Note: the PDK is modified. The flow below ran on IHP SG13G2 with a modified .lib file, in which the cells' delays, pin capacitances and power were randomly rescaled. The results are therefore not those of the original IHP SG13G2. The other PDK files (.lef, .gds, wire RC) are unchanged.

<file path="config.mk">
export PLATFORM = ihp-sg13g2
export DESIGN_NAME = load_store_unit_flat
export DESIGN_NICKNAME = d
export VERILOG_FILES = /design/src/rtl/lsu_pkg.sv /design/src/rtl/lsu_if.sv /design/src/rtl/lsu_lane_align.sv /design/src/rtl/load_store_unit.sv /design/src/flat_wrapper.sv
export SDC_FILE = /design/constraint.sdc
export NUM_CORES = 1
export LEC_CHECK = 0
export BUFFER_PORTS_ARGS = -buffer_cell sg13g2_buf_2
export CORE_MARGIN = 25
export CORE_UTILIZATION = 54
export CTS_CLUSTER_DIAMETER = 50
export DETAILED_ROUTE_END_ITERATION = 7
export GPL_ROUTABILITY_DRIVEN = 0
export LIB_FILES = /design/modified/sg13g2_stdcell_typ_1p20V_25C.lib
export PLACE_DENSITY = 0.83
export SLEW_MARGIN = 10
export SYNTH_ARGS = -nofsm -noshare
export SYNTH_HDL_FRONTEND = slang
export SYNTH_HIERARCHICAL = 1
export SYNTH_SLANG_ARGS = --single-unit
</file>
<file path="constraint.sdc">
create_clock -name clk -period 1.4 [get_ports clk]
set_clock_uncertainty 0.1 [all_clocks]
set_input_delay 0.07 -clock clk [delete_from_list [all_inputs] [get_ports clk]]
set_output_delay 0.07 -clock clk [all_outputs]
set_load 0.005 [all_outputs]
</file>
<file path="src/rtl/lsu_pkg.sv">
// ---------------------------------------------------------------------------
// lsu_pkg
// Shared definitions for the load/store unit.
//   size_e      : access size encoding as presented on req_size
//   state_e     : control FSM states of load_store_unit
//   MEM_BYTES_DEFAULT : default data-memory size in bytes
//   lane_mask() : which byte lanes of the big-endian 32-bit word an access
//                 touches (bit 3 = bits [31:24], bit 0 = bits [7:0])
// ---------------------------------------------------------------------------
package lsu_pkg;

    localparam int MEM_BYTES_DEFAULT = 1024;

    typedef enum logic [1:0] {
        SZ_BYTE = 2'b00,
        SZ_HALF = 2'b01,
        SZ_WORD = 2'b10,
        SZ_ILL  = 2'b11
    } size_e;

    typedef enum logic [2:0] {
        ST_IDLE,
        ST_LOAD,
        ST_RMW_RD,
        ST_WRITE,
        ST_RESP
    } state_e;

    // Big-endian: offset 0 is the most significant byte of the word.
    function automatic logic [3:0] lane_mask(size_e size, logic [1:0] off);
        logic [3:0] mask;
        case (size)
            SZ_BYTE: mask = 4'b1000 >> off;
            SZ_HALF: mask = off[1] ? 4'b0011 : 4'b1100;
            default: mask = 4'b1111;
        endcase
        return mask;
    endfunction

endpackage

</file>
<file path="src/rtl/lsu_if.sv">
// ---------------------------------------------------------------------------
// lsu_if
// Bundles the CPU request/response handshake and the data-memory bus of the
// load/store unit.
//   slave  : seen by load_store_unit (takes requests, drives the memory)
//   master : seen by the pipeline / memory side environment
// Request : req_valid, req_ready, req_write, req_size, req_signed,
//           req_addr, req_wdata
// Response: resp_valid, resp_ready, resp_rdata, resp_err
// Memory  : mem_addr, mem_wdata, mem_we, mem_rdata
// ---------------------------------------------------------------------------
interface lsu_if;

    logic        req_valid;
    logic        req_ready;
    logic        req_write;
    logic [1:0]  req_size;
    logic        req_signed;
    logic [31:0] req_addr;
    logic [31:0] req_wdata;

    logic        resp_valid;
    logic        resp_ready;
    logic [31:0] resp_rdata;
    logic        resp_err;

    logic [31:0] mem_addr;
    logic [31:0] mem_wdata;
    logic        mem_we;
    logic [31:0] mem_rdata;

    modport slave (
        input  req_valid, req_write, req_size, req_signed, req_addr, req_wdata,
        input  resp_ready, mem_rdata,
        output req_ready, resp_valid, resp_rdata, resp_err,
        output mem_addr, mem_wdata, mem_we
    );

    modport master (
        output req_valid, req_write, req_size, req_signed, req_addr, req_wdata,
        output resp_ready, mem_rdata,
        input  req_ready, resp_valid, resp_rdata, resp_err,
        input  mem_addr, mem_wdata, mem_we
    );

endinterface

</file>
<file path="src/rtl/lsu_lane_align.sv">
// ---------------------------------------------------------------------------
// lsu_lane_align
// Purely combinational byte-lane steering for a big-endian 32-bit memory.
//   size, is_signed, off : captured access attributes (off = addr[1:0])
//   old_word             : word currently read from memory
//   wdata                : right-justified store data
//   load_data            : selected lane, sign/zero extended to 32 bits
//   merged_word          : old_word with the store lane replaced by wdata
// ---------------------------------------------------------------------------
module lsu_lane_align
    import lsu_pkg::*;
(
    input  size_e       size,
    input  logic        is_signed,
    input  logic [1:0]  off,
    input  logic [31:0] old_word,
    input  logic [31:0] wdata,
    output logic [31:0] load_data,
    output logic [31:0] merged_word
);

    logic [3:0]  mask;
    logic [31:0] ins_word;
    logic [31:0] shifted;

    assign mask = lane_mask(size, off);

    // Replicate the store data across the word so every candidate lane
    // already holds it; the mask then picks the one that is written.
    always_comb begin
        case (size)
            SZ_BYTE: ins_word = {4{wdata[7:0]}};
            SZ_HALF: ins_word = {2{wdata[15:0]}};
            default: ins_word = wdata;
        endcase
    end

    generate
        for (genvar gi = 0; gi < 4; gi++) begin : g_lane
            assign merged_word[gi*8 +: 8] = mask[gi] ? ins_word[gi*8 +: 8]
                                                     : old_word[gi*8 +: 8];
        end
    endgenerate

    // Shift the addressed lane down to bit 0: byte at offset k sits
    // (3-k)*8 bits up, half at offset 0 sits 16 bits up.
    always_comb begin
        shifted   = old_word;
        load_data = old_word;
        case (size)
            SZ_BYTE: begin
                shifted   = old_word >> {~off, 3'b000};
                load_data = {{24{is_signed & shifted[7]}}, shifted[7:0]};
            end
            SZ_HALF: begin
                shifted   = old_word >> {~off[1], 4'b0000};
                load_data = {{16{is_signed & shifted[15]}}, shifted[15:0]};
            end
            default: begin
                shifted   = old_word;
                load_data = old_word;
            end
        endcase
    end

endmodule

</file>
<file path="src/rtl/load_store_unit.sv">
// ---------------------------------------------------------------------------
// load_store_unit
// Initiator side of a byte-addressed, big-endian, 32-bit data memory with
// synchronous write and combinational read. Adds byte/half/word sizing,
// sign/zero extension, read-modify-write for sub-word stores and
// alignment / range checking.
//   clk   : rising-edge clock
//   rst_n : asynchronous active-low reset
//   bus   : lsu_if.slave -- request/response handshake and memory bus
// Parameter MEM_BYTES: valid byte addresses are 0..MEM_BYTES-1.
// ---------------------------------------------------------------------------
module load_store_unit
    import lsu_pkg::*;
#(
    parameter int MEM_BYTES = MEM_BYTES_DEFAULT
) (
    input  logic clk,
    input  logic rst_n,
    lsu_if.slave bus
);

    localparam logic [32:0] MEM_LIMIT = 33'(MEM_BYTES);

    state_e      state_q,      state_d;
    size_e       size_q,       size_d;
    logic        signed_q,     signed_d;
    logic [1:0]  off_q,        off_d;
    logic [31:0] wdata_q,      wdata_d;
    logic [31:0] resp_rdata_q, resp_rdata_d;
    logic        resp_err_q,   resp_err_d;
    logic [31:0] mem_addr_q,   mem_addr_d;
    logic [31:0] mem_wdata_q,  mem_wdata_d;

    size_e       req_size_e;
    logic        req_err;
    logic [31:0] load_data;
    logic [31:0] merged_word;

    assign req_size_e = size_e'(bus.req_size);

    // Reject illegal size, misalignment, or an address past the memory.
    always_comb begin
        req_err = 1'b0;
        if (req_size_e == SZ_ILL)                             req_err = 1'b1;
        if (req_size_e == SZ_HALF && bus.req_addr[0])         req_err = 1'b1;
        if (req_size_e == SZ_WORD && bus.req_addr[1:0] != 2'b00) req_err = 1'b1;
        if ({1'b0, bus.req_addr} >= MEM_LIMIT)                req_err = 1'b1;
    end

    lsu_lane_align u_lane_align (
        .size        (size_q),
        .is_signed   (signed_q),
        .off         (off_q),
        .old_word    (bus.mem_rdata),
        .wdata       (wdata_q),
        .load_data   (load_data),
        .merged_word (merged_word)
    );

    always_comb begin
        state_d      = state_q;
        size_d       = size_q;
        signed_d     = signed_q;
        off_d        = off_q;
        wdata_d      = wdata_q;
        resp_rdata_d = resp_rdata_q;
        resp_err_d   = resp_err_q;
        mem_addr_d   = mem_addr_q;
        mem_wdata_d  = mem_wdata_q;

        unique case (state_q)
            ST_IDLE: begin
                if (bus.req_valid) begin
                    size_d       = req_size_e;
                    signed_d     = bus.req_signed;
                    off_d        = bus.req_addr[1:0];
                    wdata_d      = bus.req_wdata;
                    resp_rdata_d = 32'h0;
                    resp_err_d   = req_err;
                    if (req_err) begin
                        // The memory bus is left untouched for rejected requests.
                        state_d = ST_RESP;
                    end else begin
                        mem_addr_d = {bus.req_addr[31:2], 2'b00};
                        if (!bus.req_write) begin
                            state_d = ST_LOAD;
                        end else if (req_size_e == SZ_WORD) begin
                            mem_wdata_d = bus.req_wdata;
                            state_d     = ST_WRITE;
                        end else begin
                            state_d = ST_RMW_RD;
                        end
                    end
                end
            end
            ST_LOAD: begin
                resp_rdata_d = load_data;
                state_d      = ST_RESP;
            end
            ST_RMW_RD: begin
                mem_wdata_d = merged_word;
                state_d     = ST_WRITE;
            end
            ST_WRITE: begin
                state_d = ST_RESP;
            end
            ST_RESP: begin
                if (bus.resp_ready) state_d = ST_IDLE;
            end
            default: begin
                state_d = ST_IDLE;
            end
        endcase
    end

    always_ff @(posedge clk or negedge rst_n) begin
        if (!rst_n) begin
            state_q      <= ST_IDLE;
            size_q       <= SZ_BYTE;
            signed_q     <= 1'b0;
            off_q        <= 2'b00;
            wdata_q      <= 32'h0;
            resp_rdata_q <= 32'h0;
            resp_err_q   <= 1'b0;
            mem_addr_q   <= 32'h0;
            mem_wdata_q  <= 32'h0;
        end else begin
            state_q      <= state_d;
            size_q       <= size_d;
            signed_q     <= signed_d;
            off_q        <= off_d;
            wdata_q      <= wdata_d;
            resp_rdata_q <= resp_rdata_d;
            resp_err_q   <= resp_err_d;
            mem_addr_q   <= mem_addr_d;
            mem_wdata_q  <= mem_wdata_d;
        end
    end

    // Handshake strobes and write enable decode from state alone, so an
    // asynchronous reset drops mem_we immediately.
    assign bus.req_ready  = (state_q == ST_IDLE);
    assign bus.resp_valid = (state_q == ST_RESP);
    assign bus.mem_we     = (state_q == ST_WRITE);
    assign bus.resp_rdata = resp_rdata_q;
    assign bus.resp_err   = resp_err_q;
    assign bus.mem_addr   = mem_addr_q;
    assign bus.mem_wdata  = mem_wdata_q;

endmodule
</file>
<file path="src/flat_wrapper.sv">
// flat-port wrapper written by rule: the top's interface ports become plain ports
module load_store_unit_flat import lsu_pkg::*;
#(
    parameter int MEM_BYTES = MEM_BYTES_DEFAULT
)
  (clk, rst_n, bus_req_valid, bus_req_write, bus_req_size, bus_req_signed, bus_req_addr, bus_req_wdata, bus_resp_ready, bus_mem_rdata, bus_req_ready, bus_resp_valid, bus_resp_rdata, bus_resp_err, bus_mem_addr, bus_mem_wdata, bus_mem_we);
  lsu_if bus_i ();
  input  logic clk;
  input  logic rst_n;
  input wire logic [$bits(bus_i.req_valid)-1:0] bus_req_valid;
  input wire logic [$bits(bus_i.req_write)-1:0] bus_req_write;
  input wire logic [$bits(bus_i.req_size)-1:0] bus_req_size;
  input wire logic [$bits(bus_i.req_signed)-1:0] bus_req_signed;
  input wire logic [$bits(bus_i.req_addr)-1:0] bus_req_addr;
  input wire logic [$bits(bus_i.req_wdata)-1:0] bus_req_wdata;
  input wire logic [$bits(bus_i.resp_ready)-1:0] bus_resp_ready;
  input wire logic [$bits(bus_i.mem_rdata)-1:0] bus_mem_rdata;
  output wire logic [$bits(bus_i.req_ready)-1:0] bus_req_ready;
  output wire logic [$bits(bus_i.resp_valid)-1:0] bus_resp_valid;
  output wire logic [$bits(bus_i.resp_rdata)-1:0] bus_resp_rdata;
  output wire logic [$bits(bus_i.resp_err)-1:0] bus_resp_err;
  output wire logic [$bits(bus_i.mem_addr)-1:0] bus_mem_addr;
  output wire logic [$bits(bus_i.mem_wdata)-1:0] bus_mem_wdata;
  output wire logic [$bits(bus_i.mem_we)-1:0] bus_mem_we;
  assign bus_i.req_valid = bus_req_valid;
  assign bus_i.req_write = bus_req_write;
  assign bus_i.req_size = bus_req_size;
  assign bus_i.req_signed = bus_req_signed;
  assign bus_i.req_addr = bus_req_addr;
  assign bus_i.req_wdata = bus_req_wdata;
  assign bus_i.resp_ready = bus_resp_ready;
  assign bus_i.mem_rdata = bus_mem_rdata;
  assign bus_req_ready = bus_i.req_ready;
  assign bus_resp_valid = bus_i.resp_valid;
  assign bus_resp_rdata = bus_i.resp_rdata;
  assign bus_resp_err = bus_i.resp_err;
  assign bus_mem_addr = bus_i.mem_addr;
  assign bus_mem_wdata = bus_i.mem_wdata;
  assign bus_mem_we = bus_i.mem_we;
  load_store_unit #(.MEM_BYTES(MEM_BYTES)) u_core (.clk(clk), .rst_n(rst_n), .bus(bus_i));
endmodule
</file>
<file path="ihp-sg13g2_excerpts/config.mk">
# Excerpt of ihp-sg13g2/config.mk
# A value set with ?= is a default, which the design's own settings replace.
export DONT_USE_CELLS += \
sg13g2_lgcp_1 \
sg13g2_sighold \
sg13g2_slgcp_1 \
sg13g2_dfrbp_2
export IO_PLACER_V ?= Metal2
export IO_PLACER_H ?= Metal3
export MIN_ROUTING_LAYER    ?= Metal2
export MAX_ROUTING_LAYER    ?= Metal5
</file>
<file path="ihp-sg13g2_excerpts/tech.lef">
# Excerpt of ihp-sg13g2/lef/sg13g2_tech.lef
LAYER Metal2
  TYPE ROUTING ;
  DIRECTION VERTICAL ;
  PITCH 0.48 ;
  WIDTH 0.20 ;
END Metal2
LAYER Metal3
  TYPE ROUTING ;
  DIRECTION HORIZONTAL ;
  PITCH 0.42 ;
  WIDTH 0.20 ;
END Metal3
LAYER Metal4
  TYPE ROUTING ;
  DIRECTION VERTICAL ;
  PITCH 0.48 ;
  WIDTH 0.20 ;
END Metal4
LAYER Metal5
  TYPE ROUTING ;
  DIRECTION HORIZONTAL ;
  PITCH 0.42 ;
  WIDTH 0.20 ;
END Metal5
# Excerpt of ihp-sg13g2/lef/sg13g2_stdcell.lef
SITE CoreSite
  CLASS CORE ;
  SIZE 0.48 BY 3.78 ;
END CoreSite
</file>
<file path="ihp-sg13g2_excerpts/setRC.tcl">
# Excerpt of ihp-sg13g2/setRC.tcl
# Resistance in kohm and capacitance in pF, per um of wire. Final timing uses extracted values instead.
set_layer_rc -layer Metal2 -resistance 2.53519E-03 -capacitance 1.69121E-04
set_layer_rc -layer Metal3 -resistance 1.54329E-03 -capacitance 1.82832E-04
set_layer_rc -layer Metal4 -resistance 6.31424E-04 -capacitance 1.66454E-04
set_layer_rc -layer Metal5 -resistance 6.84051E-04 -capacitance 8.57431E-05
set_wire_rc -signal -resistance 2.07259E-03 -capacitance 1.73072E-04
set_wire_rc -clock -resistance 2.48603E-03 -capacitance 1.44812E-04
</file>
<file path="ihp-sg13g2_excerpts/modified/cells.lib">
/* Modified .lib (not the original IHP SG13G2 values) */
/* Excerpt of the modified library that the flow read. Cells: for some kinds of gate, the type with
   the most total area after synthesis. It also covers part of the worst setup path after layout.
   Some of that path's arcs have their delay table, with only the index points near the path's slews
   and loads. Where several tables fit an arc's edges, the slowest sets its delay; tables that set
   no delay on this path are left out. The other tables are samples, cut to their first index
   points. Everything else is left out. */
/* /design/modified/sg13g2_stdcell_typ_1p20V_25C.lib (modified) */
library (sg13g2_stdcell_typ_1p20V_25C) {
  delay_model : table_lookup;
  capacitive_load_unit (1,pf);
  leakage_power_unit : "1pW";
  time_unit : "1ns";
  voltage_unit : "1V";
  nom_voltage : 1.2;
  power_lut_template (POWER_7x7ds1) {
    variable_1 : input_transition_time;
    variable_2 : total_output_net_capacitance;
  }
  lu_table_template (TIMING_DELAY_7x7ds1) {
    variable_1 : input_net_transition;
    variable_2 : total_output_net_capacitance;
  }
  power_lut_template (passive_POWER_7x1ds1) {
    variable_1 : input_transition_time;
  }
  cell (sg13g2_a22oi_1) {
    area : 10.8486;
    cell_leakage_power : 111.092;
    pin (Y) {
      direction : "output";
      function : "!((A1*A2)+(B1*B2))";
      timing () {
        related_pin : "A1";
        timing_sense : negative_unate;
        timing_type : combinational;
        cell_rise (TIMING_DELAY_7x7ds1) {
          index_1 ("0.0186, 0.0966, 0.174");
          index_2 ("0.001, 0.0234, 0.039");
          values ( \
            "0.0405565, 0.139162, 0.206806", \
            "0.061521, 0.164142, 0.232065", \
            "0.0739879, 0.184934, 0.253465" \
          );
        }
      }
      internal_power () {
        related_pin : "B2";
        rise_power (POWER_7x7ds1) {
          index_1 ("0.0186, 0.0966");
          index_2 ("0.001, 0.0234");
          values ( \
            "0.00200005, 0.00218891", \
            "0.00179538, 0.00201414" \
          );
        }
      }
    }
    pin (A1) {
      direction : "input";
      capacitance : 0.00350708;
    }
    pin (A2) {
      direction : "input";
      capacitance : 0.00349813;
    }
    pin (B1) {
      direction : "input";
      capacitance : 0.00343279;
    }
    pin (B2) {
      direction : "input";
      capacitance : 0.00340739;
    }
  }
  cell (sg13g2_and2_1) {
    area : 9.072;
    cell_leakage_power : 86.6943;
    pin (X) {
      direction : "output";
      function : "(A*B)";
      timing () {
        related_pin : "A";
        timing_sense : positive_unate;
        timing_type : combinational;
        cell_rise (TIMING_DELAY_7x7ds1) {
          index_1 ("0.0186, 0.0966");
          index_2 ("0.001, 0.0234");
          values ( \
            "0.0384525, 0.0783476", \
            "0.0571226, 0.0975821" \
          );
        }
      }
    }
    pin (A) {
      direction : "input";
      capacitance : 0.00274596;
    }
    pin (B) {
      direction : "input";
      capacitance : 0.00273901;
    }
  }
  cell (sg13g2_buf_1) {
    area : 7.2576;
    cell_leakage_power : 51.849;
    pin (X) {
      direction : "output";
      function : "A";
    }
    pin (A) {
      direction : "input";
      capacitance : 0.00244446;
    }
  }
  cell (sg13g2_dfrbpq_1) {
    area : 48.9888;
    cell_leakage_power : 306.31;
    pin (Q) {
      direction : "output";
      function : "IQ";
      timing () {
        related_pin : "CLK";
        timing_sense : non_unate;
        timing_type : rising_edge;
        cell_fall (TIMING_DELAY_7x7ds1) {
          index_1 ("0.0186, 0.0966");
          index_2 ("0.001, 0.0234, 0.039, 0.0648");
          values ( \
            "0.151199, 0.204936, 0.238856, 0.294842", \
            "0.188056, 0.241916, 0.275971, 0.331927" \
          );
        }
      }
    }
    pin (CLK) {
      direction : "input";
      capacitance : 0.00318513;
      internal_power () {
        rise_power (passive_POWER_7x1ds1) {
          index_1 ("0.0186, 0.0966, 0.174");
          values ( \
            "0.0101631, 0.00980766, 0.00983195" \
          );
        }
      }
    }
    pin (D) {
      direction : "input";
      capacitance : 0.00163256;
    }
    pin (RESET_B) {
      direction : "input";
      capacitance : 0.00584966;
    }
    ff (IQ,IQN) {
      clear : "RESET_B'";
      clocked_on : "CLK";
      next_state : "D";
    }
  }
  cell (sg13g2_dlygate4sd3_1) {
    area : 16.3296;
    pin (X) {
      direction : "output";
      function : "A";
      timing () {
        related_pin : "A";
        timing_sense : positive_unate;
        timing_type : combinational;
        cell_fall (TIMING_DELAY_7x7ds1) {
          index_1 ("0.0186, 0.0966");
          index_2 ("0.001, 0.0234, 0.039");
          values ( \
            "0.283555, 0.345271, 0.376456", \
            "0.317639, 0.379337, 0.410113" \
          );
        }
      }
    }
    pin (A) {
      direction : "input";
      capacitance : 0.00162189;
    }
  }
  cell (sg13g2_inv_1) {
    area : 5.4432;
    cell_leakage_power : 25.2013;
    pin (Y) {
      direction : "output";
      function : "!(A)";
    }
    pin (A) {
      direction : "input";
      capacitance : 0.00318287;
    }
  }
  cell (sg13g2_inv_2) {
    area : 7.2576;
    pin (Y) {
      direction : "output";
      function : "!(A)";
      timing () {
        related_pin : "A";
        timing_sense : negative_unate;
        timing_type : combinational;
        cell_rise (TIMING_DELAY_7x7ds1) {
          index_1 ("0.0186, 0.0966");
          index_2 ("0.001, 0.0468, 0.078");
          values ( \
            "0.017703, 0.0834591, 0.126274", \
            "0.0333269, 0.125449, 0.16998" \
          );
        }
      }
    }
    pin (A) {
      direction : "input";
      capacitance : 0.00629912;
    }
  }
  cell (sg13g2_mux2_1) {
    area : 18.144;
    cell_leakage_power : 199.535;
    pin (X) {
      direction : "output";
      function : "(!S*A0)+(S*A1)";
      timing () {
        related_pin : "S";
        timing_sense : negative_unate;
        timing_type : combinational;
        when : "(A0 * !A1)";
        cell_fall (TIMING_DELAY_7x7ds1) {
          index_1 ("0.0966, 0.174, 0.3294");
          index_2 ("0.001, 0.0234");
          values ( \
            "0.125554, 0.173738", \
            "0.141084, 0.189182", \
            "0.163361, 0.211527" \
          );
        }
      }
      internal_power () {
        related_pin : "S";
        rise_power (POWER_7x7ds1) {
          index_1 ("0.0186, 0.0966");
          index_2 ("0.001, 0.0234");
          values ( \
            "0.00798756, 0.00832249", \
            "0.00790718, 0.00822512" \
          );
        }
      }
    }
    pin (A0) {
      direction : "input";
      capacitance : 0.00233566;
    }
    pin (A1) {
      direction : "input";
      capacitance : 0.00242307;
    }
    pin (S) {
      direction : "input";
      capacitance : 0.00424226;
    }
  }
  cell (sg13g2_nand2_1) {
    area : 7.2576;
    cell_leakage_power : 36.5605;
    pin (Y) {
      direction : "output";
      function : "!(A*B)";
    }
    pin (A) {
      direction : "input";
      capacitance : 0.00317452;
    }
    pin (B) {
      direction : "input";
      capacitance : 0.00327593;
    }
  }
  cell (sg13g2_nand2_2) {
    area : 10.8864;
    pin (Y) {
      direction : "output";
      function : "!(A*B)";
      timing () {
        related_pin : "B";
        timing_sense : negative_unate;
        timing_type : combinational;
        cell_fall (TIMING_DELAY_7x7ds1) {
          index_1 ("0.0186, 0.0966");
          index_2 ("0.001, 0.0468");
          values ( \
            "0.0342106, 0.135849", \
            "0.0585026, 0.173556" \
          );
        }
      }
    }
    pin (A) {
      direction : "input";
      capacitance : 0.00615078;
    }
    pin (B) {
      direction : "input";
      capacitance : 0.00628444;
    }
  }
  cell (sg13g2_nor2b_1) {
    area : 9.072;
    cell_leakage_power : 63.8264;
    pin (Y) {
      direction : "output";
      function : "!(A+!B_N)";
    }
    pin (A) {
      direction : "input";
      capacitance : 0.00356665;
    }
    pin (B_N) {
      direction : "input";
      capacitance : 0.00276443;
    }
  }
  cell (sg13g2_nor4_2) {
    area : 21.7728;
    pin (Y) {
      direction : "output";
      function : "!(A+B+C+D)";
      timing () {
        related_pin : "C";
        timing_sense : negative_unate;
        timing_type : combinational;
        cell_rise (TIMING_DELAY_7x7ds1) {
          index_1 ("0.0186, 0.0966, 0.174");
          index_2 ("0.001, 0.0468");
          values ( \
            "0.053064, 0.212573", \
            "0.0667957, 0.227725", \
            "0.0760264, 0.241812" \
          );
        }
      }
    }
    pin (A) {
      direction : "input";
      capacitance : 0.00702583;
    }
    pin (B) {
      direction : "input";
      capacitance : 0.00697494;
    }
    pin (C) {
      direction : "input";
      capacitance : 0.00691991;
    }
    pin (D) {
      direction : "input";
      capacitance : 0.00675144;
    }
  }
  cell (sg13g2_o21ai_1) {
    area : 9.072;
    cell_leakage_power : 51.9224;
    pin (Y) {
      direction : "output";
      function : "!((A1+A2)*B1)";
      timing () {
        related_pin : "A1";
        timing_sense : negative_unate;
        timing_type : combinational;
        cell_rise (TIMING_DELAY_7x7ds1) {
          index_1 ("0.0186, 0.0966, 0.174");
          index_2 ("0.001, 0.0234");
          values ( \
            "0.0521364, 0.174429", \
            "0.0743717, 0.199705", \
            "0.0888295, 0.221337" \
          );
        }
      }
    }
    pin (A1) {
      direction : "input";
      capacitance : 0.00374242;
    }
    pin (A2) {
      direction : "input";
      capacitance : 0.00370807;
    }
    pin (B1) {
      direction : "input";
      capacitance : 0.00356269;
    }
  }
  cell (sg13g2_or2_1) {
    area : 9.072;
    cell_leakage_power : 66.6391;
    pin (X) {
      direction : "output";
      function : "(A+B)";
    }
    pin (A) {
      direction : "input";
      capacitance : 0.00241938;
    }
    pin (B) {
      direction : "input";
      capacitance : 0.00225118;
    }
  }
  cell (sg13g2_or3_1) {
    area : 12.7008;
    pin (X) {
      direction : "output";
      function : "(A+B+C)";
      timing () {
        related_pin : "A";
        timing_sense : positive_unate;
        timing_type : combinational;
        cell_fall (TIMING_DELAY_7x7ds1) {
          index_1 ("0.0966, 0.174");
          index_2 ("0.001, 0.0234");
          values ( \
            "0.140776, 0.206863", \
            "0.157368, 0.224496" \
          );
        }
      }
    }
    pin (A) {
      direction : "input";
      capacitance : 0.00254235;
    }
    pin (B) {
      direction : "input";
      capacitance : 0.00247708;
    }
    pin (C) {
      direction : "input";
      capacitance : 0.00235502;
    }
  }
  cell (sg13g2_tielo) {
    area : 7.2576;
    cell_leakage_power : 26.0316;
    pin (L_LO) {
      direction : "output";
      function : "0";
    }
  }
}
</file>
(results with the modified .lib)
# Word-level counts from Yosys, hierarchy flattened
# Cells that the tools add are included.
# Widths: inputs -> output; s select.
[classes]
n_shift = 3
order_cmp = 1
muxes = 25
bitwise = 5
reduce_logical = 13
eq_ne = 13
[ops]
columns = ["op", "count"]
rows = [
  ["$pmux 32 s2", 4],
  ["$mux 32", 5],
  ["$ge 32x11->1 const B", 1],
  ["$mux 8", 4],
  ["$shr 32x5->16", 1],
  ["$shr 32x5->8", 1],
  ["$mux 3", 4],
  ["$pmux 3 s4", 1],
  ["$ne 2x2->1 const B", 4],
  ["$pmux 4 s2", 1],
  ["$eq 3x2->1 const B", 2],
  ["$reduce_and 2->1", 3],
  ["$reduce_bool 2->1", 3],
  ["$mux 1", 5],
  ["$reduce_and 5->1", 1],
  ["$eq 2x1->1 const B", 2],
  ["$eq 2x2->1 const B", 2],
  ["$mux 4", 1],
  ["$shr 4x2->4 const A", 1],
  ["$eq 3x1->1 const B", 1],
  ["$eq 3x3->1 const B", 1],
  ["$logic_not 3->1", 1],
  ["$reduce_and 3->1", 1],
  ["$and 1x1->1", 2],
  ["6 further kinds", 8],
]
[word_totals]
out_inout_bits = 100
reg_bits = 135

# Logic depth before layout (Yosys ltp)
[logic_depth]
word_depth = 8
ltp_mapped = 8
ltp_nobuf = 6

# Hierarchy
# Netlist, hierarchy kept.
[by_module_without_submodules]
columns = ["module", "cells_each", "area_each_um2", "n_inst"]
rows = [
  ["load_store_unit", 398, 9945.3, 1],
  ["lsu_lane_align", 260, 2518.0, 1],
]

# Worst setup path after synthesis
# No wires, ideal clock.
[synth_timing]
path_kind = "reg2reg"
from = "register u_core.state_q[0]"
to = "register u_core.mem_wdata_q[0] (netlist: u_core/bus.mem_wdata[0])"
stages_incl_launch_ff = 9
path_slack_ns = 0.311
period_less_slack_ns = 1.089
t_arrival_ns = 0.876
setup_time_ns = 0.113
path_cell_list = "dfrbpq_1 > or3_1 > inv_2 > nand4_1 > a21oi_1 > o21ai_1 > buf_4 > buf_8 > mux2_1"
[synth_between]
elab_chain_cells = 3
elab_cells_between_ends = 9
classes_between = "5 x eq/ne; 1 x mux; 3 x reduce/logical"
[synth_lines]
columns = ["item", "line", "rtl"]
rows = [
  ["start, declared", "load_store_unit.sv:24", "state_e state_q, state_d;"],
  ["start signal, assigned", "load_store_unit.sv:128", "state_q <= state_d;"],
  ["$logic_not 3->1 *", "n/a", ""],
  ["net bus_req_ready", "flat_wrapper.sv:18", "output wire logic [$bits(bus_i.req_ready)-1:0] bus_req_ready;"],
  ["$ne 2x2->1 (no line) (tied with other cells)", "n/a", ""],
  ["$reduce_and 5->1 (no line)", "n/a", ""],
  ["end signal, assigned", "load_store_unit.sv:136", "mem_wdata_q <= mem_wdata_d;"],
  ["end, declared", "load_store_unit.sv:32", "logic [31:0] mem_wdata_q, mem_wdata_d;"],
]
# Mark *: on every way through the listed nets, which the timed path passes. The rest lies on a longest branch.
# A chain may end at the register's enable or synchronous reset.

# Worst setup path after layout
[layout_timing]
from = "register u_core.state_q[0]"
to = "register u_core.mem_addr_q[2] (netlist: u_core/bus.mem_addr[2])"
[layout_between]
elab_chain_cells = 2
[layout_lines]
columns = ["item", "line", "rtl"]
rows = [
  ["$logic_not 3->1", "load_store_unit.sv:71", "unique case (state_q)"],
  ["$reduce_and 3->1 (no line)", "n/a", ""],
  ["end signal, assigned", "load_store_unit.sv:135", "mem_addr_q <= mem_addr_d;"],
  ["end, declared", "load_store_unit.sv:31", "logic [31:0] mem_addr_q, mem_addr_d;"],
]
# No other way between the ends.

# Cells and area after synthesis, for the excerpt's cell types
[synth_cells_by_type]
columns = ["cell_type", "count", "area_um2"]
rows = [
  ["dfrbpq_1", 135, 6613.5],
  ["mux2_1", 128, 2322.4],
  ["a22oi_1", 43, 466.5],
  ["o21ai_1", 40, 362.9],
  ["nor2b_1", 39, 353.8],
  ["nand2_1", 37, 268.5],
  ["inv_1", 45, 244.9],
  ["buf_1", 24, 174.2],
  ["and2_1", 10, 90.7],
  ["inv_2", 3, 21.8],
  ["nor4_2", 1, 21.8],
  ["or2_1", 2, 18.1],
  ["or3_1", 1, 12.7],
  ["nand2_2", 1, 10.9],
  ["tielo", 1, 7.3],
  ["other types (19)", 148, 1473.3],
  ["total", 658, 12463.3],
]

# Worst setup path after layout, arc by arc
# Extracted parasitics: loads include the wires, and delays are computed at the effective capacitance, not at the whole load.
[layout_launch]
path_kind = "reg2reg"
launch_clk_at_ns = 0.2857
[layout_arcs]
columns = ["cell_type", "pins", "edge_in_out", "input_wire_delay_ns", "in_slew_ns", "load_pF", "arc_delay_ns"]
rows = [
  ["dfrbpq_1", "CLK->Q", "rise->fall", 0.0000, 0.0209, 0.0316, 0.2235],
  ["or3_1", "A->X", "fall->fall", 0.0005, 0.1001, 0.0168, 0.1882],
  ["inv_2", "A->Y", "fall->rise", 0.0001, 0.0676, 0.0248, 0.0701],
  ["nand2_2", "B->Y", "rise->fall", 0.0001, 0.0635, 0.0172, 0.0868],
  ["nor4_2", "C->Y", "fall->rise", 0.0004, 0.0685, 0.0203, 0.1292],
  ["mux2_1", "S->X", "rise->fall", 0.0004, 0.1335, 0.0038, 0.1390],
  ["dlygate4sd3_1", "A->X", "fall->fall", 0.0000, 0.0270, 0.0035, 0.2940],
]
[layout_path_end]
t_arrival_ns = 1.4180
required_ns = 1.4734
path_slack_ns = 0.0554

(results with the modified .lib)
==> results.sh <==
export IMPL_result_of_the_run="finished with violations"
export IMPL_failed_checks="max-fanout violations"
export IMPL_power_static_leakage_nw=245
export IMPL_sequential_element_share_of_the_synthesized_area_pct=53.1
export IMPL_crit_buf_inv=2
export IMPL_maxClockFrequency_mhz=744
export IMPL_worst_path_dominant_cell_family="simple AND/OR/NAND/NOR gates"
export IMPL_fin_crit_ns=1.34
export IMPL_globalRoute_totalOverflow=0
export IMPL_setup_worst_path_class="reg -> reg"
export IMPL_multiInputGateArea_mm2=0.00512
export IMPL_cts_root_buf="sg13g2_buf_8"
export IMPL_number_of_max_fanout_violations_in_the_final_report=1
export IMPL_timing_hold_worst_class="in -> reg"
export IMPL_numCtsBuffers=49
export IMPL_grt_first_pass_wirelength_mm=53.8
export IMPL_final_setup_viol_count=0
export IMPL_cp_arrival_ns=1.42
export IMPL_worst_path_max_delay_cell="sg13g2_dlygate4sd3_1"
export IMPL_yosysUniqueCellTypes=34
export IMPL_die_area_mm2=0.0408
export IMPL_grt_usage_pct=11.7
export IMPL_port_buffer_count=201
export IMPL_grt_antenna_before_repair=0
export IMPL_slowest_delay_ns=0.29
export IMPL_final_max_slew_violation_count=0
export IMPL_fp_row_count=39
export IMPL_area_sequential_mm2=0.00661
export IMPL_combinational_family_with_the_most_area_after_synthesis="multiplexers"
export IMPL_post_drt_via_cell_ratio=6.48
export IMPL_pin_count=204
export IMPL_synth_warning_count=5
export IMPL_cts_tree="done"
export IMPL_drcViolationCount=0
export IMPL_syn_inst=658
export IMPL_die_height_um=202
export IMPL_initial_utilization_pct=55.9
export IMPL_wl_mm=36.7
export IMPL_yosys_mux_area_fraction_pct=18.6
export IMPL_syn_area_mm2=0.0125
export IMPL_dp_hpwl_mm=26.7
export IMPL_post_synthesis_compound_gate_area_fraction_pct=11.2
export IMPL_transition_time_at_the_pin_with_the_least_slew_margin_ns=0.314
export IMPL_synth_ff_latch_count=135
export IMPL_path_max_fanout=7
export IMPL_fillers=813
export IMPL_critical_path_startpoint_type="flip-flop"
export IMPL_drive_gt1_share_pct=26.0
export IMPL_final_routed_wire_length_divided_by_cell_count_um=35.1
export IMPL_cts_sinks=135
export IMPL_timing_final_ws_setup_ns=0.0554
export IMPL_grt_max_degree=17
export IMPL_hold_violations=0
export IMPL_clk_pin_slew_worst_paths_ns=0.02
export IMPL_slew_headroom_pct=87.5
export IMPL_drtIter0Drc=567
export IMPL_critical_path_endpoint_category="flip-flop"
export IMPL_post_cts_resized_instances=0
export IMPL_tap_count=0
export IMPL_grt_setup_unrepaired="no"
export IMPL_grt_pass1_vias=6919
export IMPL_die_width_um=202
export IMPL_setup_total_negative_slack_ns=0
export IMPL_syn_to_final_growth_pct=40.1
export IMPL_fin_crit_sh_pct=96.0
export IMPL_clkLatencyLatePin_ns=0.29
export IMPL_detailedRoute_firstPassIterationCount=5
export IMPL_mean_instance_size_in_the_synthesized_netlist_um2=18.9
export IMPL_synthSimpleGateAreaFrac_pct=11.3
export IMPL_postRouteAntennaNets=0
export IMPL_finalNetCount=1145
export IMPL_timing_critical_path_required_ns=1.47
export IMPL_placement_setup_worst_slack_ns=0.130
export IMPL_peakVddDrop_v=0.00630
export IMPL_h_tree_depth=5
export IMPL_fin_hold_ws_ns=0.0462
export IMPL_cap_violations=0
export IMPL_cp_cell_sequence="or3_1, inv_2, nand2_2, nor4_2, mux2_1, dlygate4sd3_1"
export IMPL_floorplan_core_area_mm2=0.0223
export IMPL_xor_xnor_portion_of_the_synthesized_cell_area_pct=0
export IMPL_num_antenna_cells=0
export IMPL_power_per_cell_area_mw_per_mm2=799
export IMPL_dr_total_vias=6783
export IMPL_cts_path_max_buffers=3
==> registers in the layout, summed over array words and instances, names as in the netlist <==
register	count
u_core/bus.mem_wdata	32
u_core/bus.resp_rdata	32
u_core/wdata_q	32
u_core/bus.mem_addr	30
u_core/state_q	3
u_core/off_q	2
u_core/size_q	2
u_core/bus.resp_err	1
u_core/signed_q	1
==> area by class of cell <==
class	instances	area share, %
flip-flops and latches	135	37.9
multi-input cells	429	29.3
repair buffers	376	22.4
clock buffers	49	8.61
inverters	48	1.53
clock inverters	7	0.218
tie cells	2	0.0831
==> worst register-to-register path, stage by stage (launching register included) <==
cell and delay [ns]:
sg13g2_dfrbpq_1 0.22, sg13g2_or3_1 0.19, sg13g2_inv_2 0.07, sg13g2_nand2_2 0.09
sg13g2_nor4_2 0.13, sg13g2_mux2_1 0.14, sg13g2_dlygate4sd3_1 0.29
==> cell usage after synthesis, drive strengths merged <==
cell / number / area (um2)
and3: 1 / 12.7
a21o: 1 / 12.7
nand4: 2 / 21.8
mux2: 128 / 2320
nor4: 6 / 76.2
a21oi: 45 / 419
nor2: 34 / 250
nand3: 8 / 72.6
a221oi: 9 / 131
o21ai: 40 / 363
or2: 3 / 29.0
tielo: 1 / 7.26
nand2b: 17 / 160
a22oi: 43 / 466
nor3: 3 / 34.5
nand2: 38 / 279
and2: 10 / 90.7
nor2b: 39 / 354
dfrbpq: 135 / 6610
or3: 2 / 27.2
buf: 45 / 454
inv: 48 / 267
==> per-layer routing <==
layer,global-route usage [%],vias to the layer above,routed length (um),part of all wire (%)
Metal1,-,3173,-,-
Metal2,29.4,3183,18100,49
Metal3,17.1,421,15200,41
Metal4,1.73,6,3410,9.3
Metal5,0,-,34,0.093
==> cell families after synthesis <==
| group | count (synthesis) |
|---|---|
| simple gates | 163 |
| compound gates | 138 |
| flops | 135 |
| mux | 128 |
| buf+inv | 93 |
| other cells | 1 |
==> report_power, final <==
part	switching [W]	internal [W]
Combinational	0.00133	0.00134
Sequential	0.000331	0.00563
Clock	0.00156	0.00377
Total	0.00323	0.0107
==> through the flow <==
stage / power [W] / utilization (%) / area, um2 / std cells
4_1_cts: 0.0139 / 78.3 / 17400 / 1043
6_report: 0.0140 / 78.4 / 17500 / 1046
3_3_place_gp: 0.00831 / 65.2 / 14500 / 903
3_5_place_dp: 0.00840 / 65.2 / 14500 / 903
5_1_grt: 0.0144 / 78.4 / 17500 / 1046
2_1_floorplan: 0.00736 / - / 12500 / 659
==> timing repair <==
item | 4_1_cts | 5_1_grt
setup buffers | 0 | 3
endpoints found under the setup margin | 0 | 1
hold buffers | 84 | 0
hold endpoints to repair | 113 | 0
==> path summary, 6_finish.rpt <==
kind	startpoint	slack, ns	depth (start not counted)	endpoint
max	u_core/state_q[0]	0.06	6	u_core/bus.mem_addr[2]
min	bus_mem_rdata[8]	0.05	5	u_core/bus.mem_wdata[8]
max reg2reg	u_core/state_q[0]	0.06	6	u_core/bus.mem_addr[2]
min reg2reg	u_core/bus.mem_addr[23]	0.14	1	u_core/bus.mem_addr[23]
max in group asynchronous	rst_n	0.52	4	u_core/bus.resp_rdata[12]
min in group asynchronous	rst_n	0.19	2	u_core/bus.mem_addr[2]
==> layout by cell type, fill, tap and decap left out, types with 2 or more instances in the layout <==
cell type / count
sg13g2_dfrbpq_1: 135
sg13g2_nand3_1: 8
sg13g2_or2_1: 2
sg13g2_inv_2: 3
sg13g2_nand2_1: 37
sg13g2_nor2b_1: 39
sg13g2_dlygate4sd3_1: 84
sg13g2_nor2_1: 33
sg13g2_o21ai_1: 40
sg13g2_nor3_1: 2
sg13g2_buf_2: 208
sg13g2_and2_1: 10
sg13g2_nand2b_1: 16
sg13g2_buf_8: 35
sg13g2_nor4_1: 5
sg13g2_a22oi_1: 43
sg13g2_mux2_1: 128
sg13g2_a21oi_2: 2
sg13g2_inv_1: 52
sg13g2_a21oi_1: 43
sg13g2_a221oi_1: 9
sg13g2_tielo: 2
sg13g2_buf_16: 16
sg13g2_nand4_1: 2
sg13g2_buf_1: 81
No activity file was read; power rests on OpenSTA's default activity.
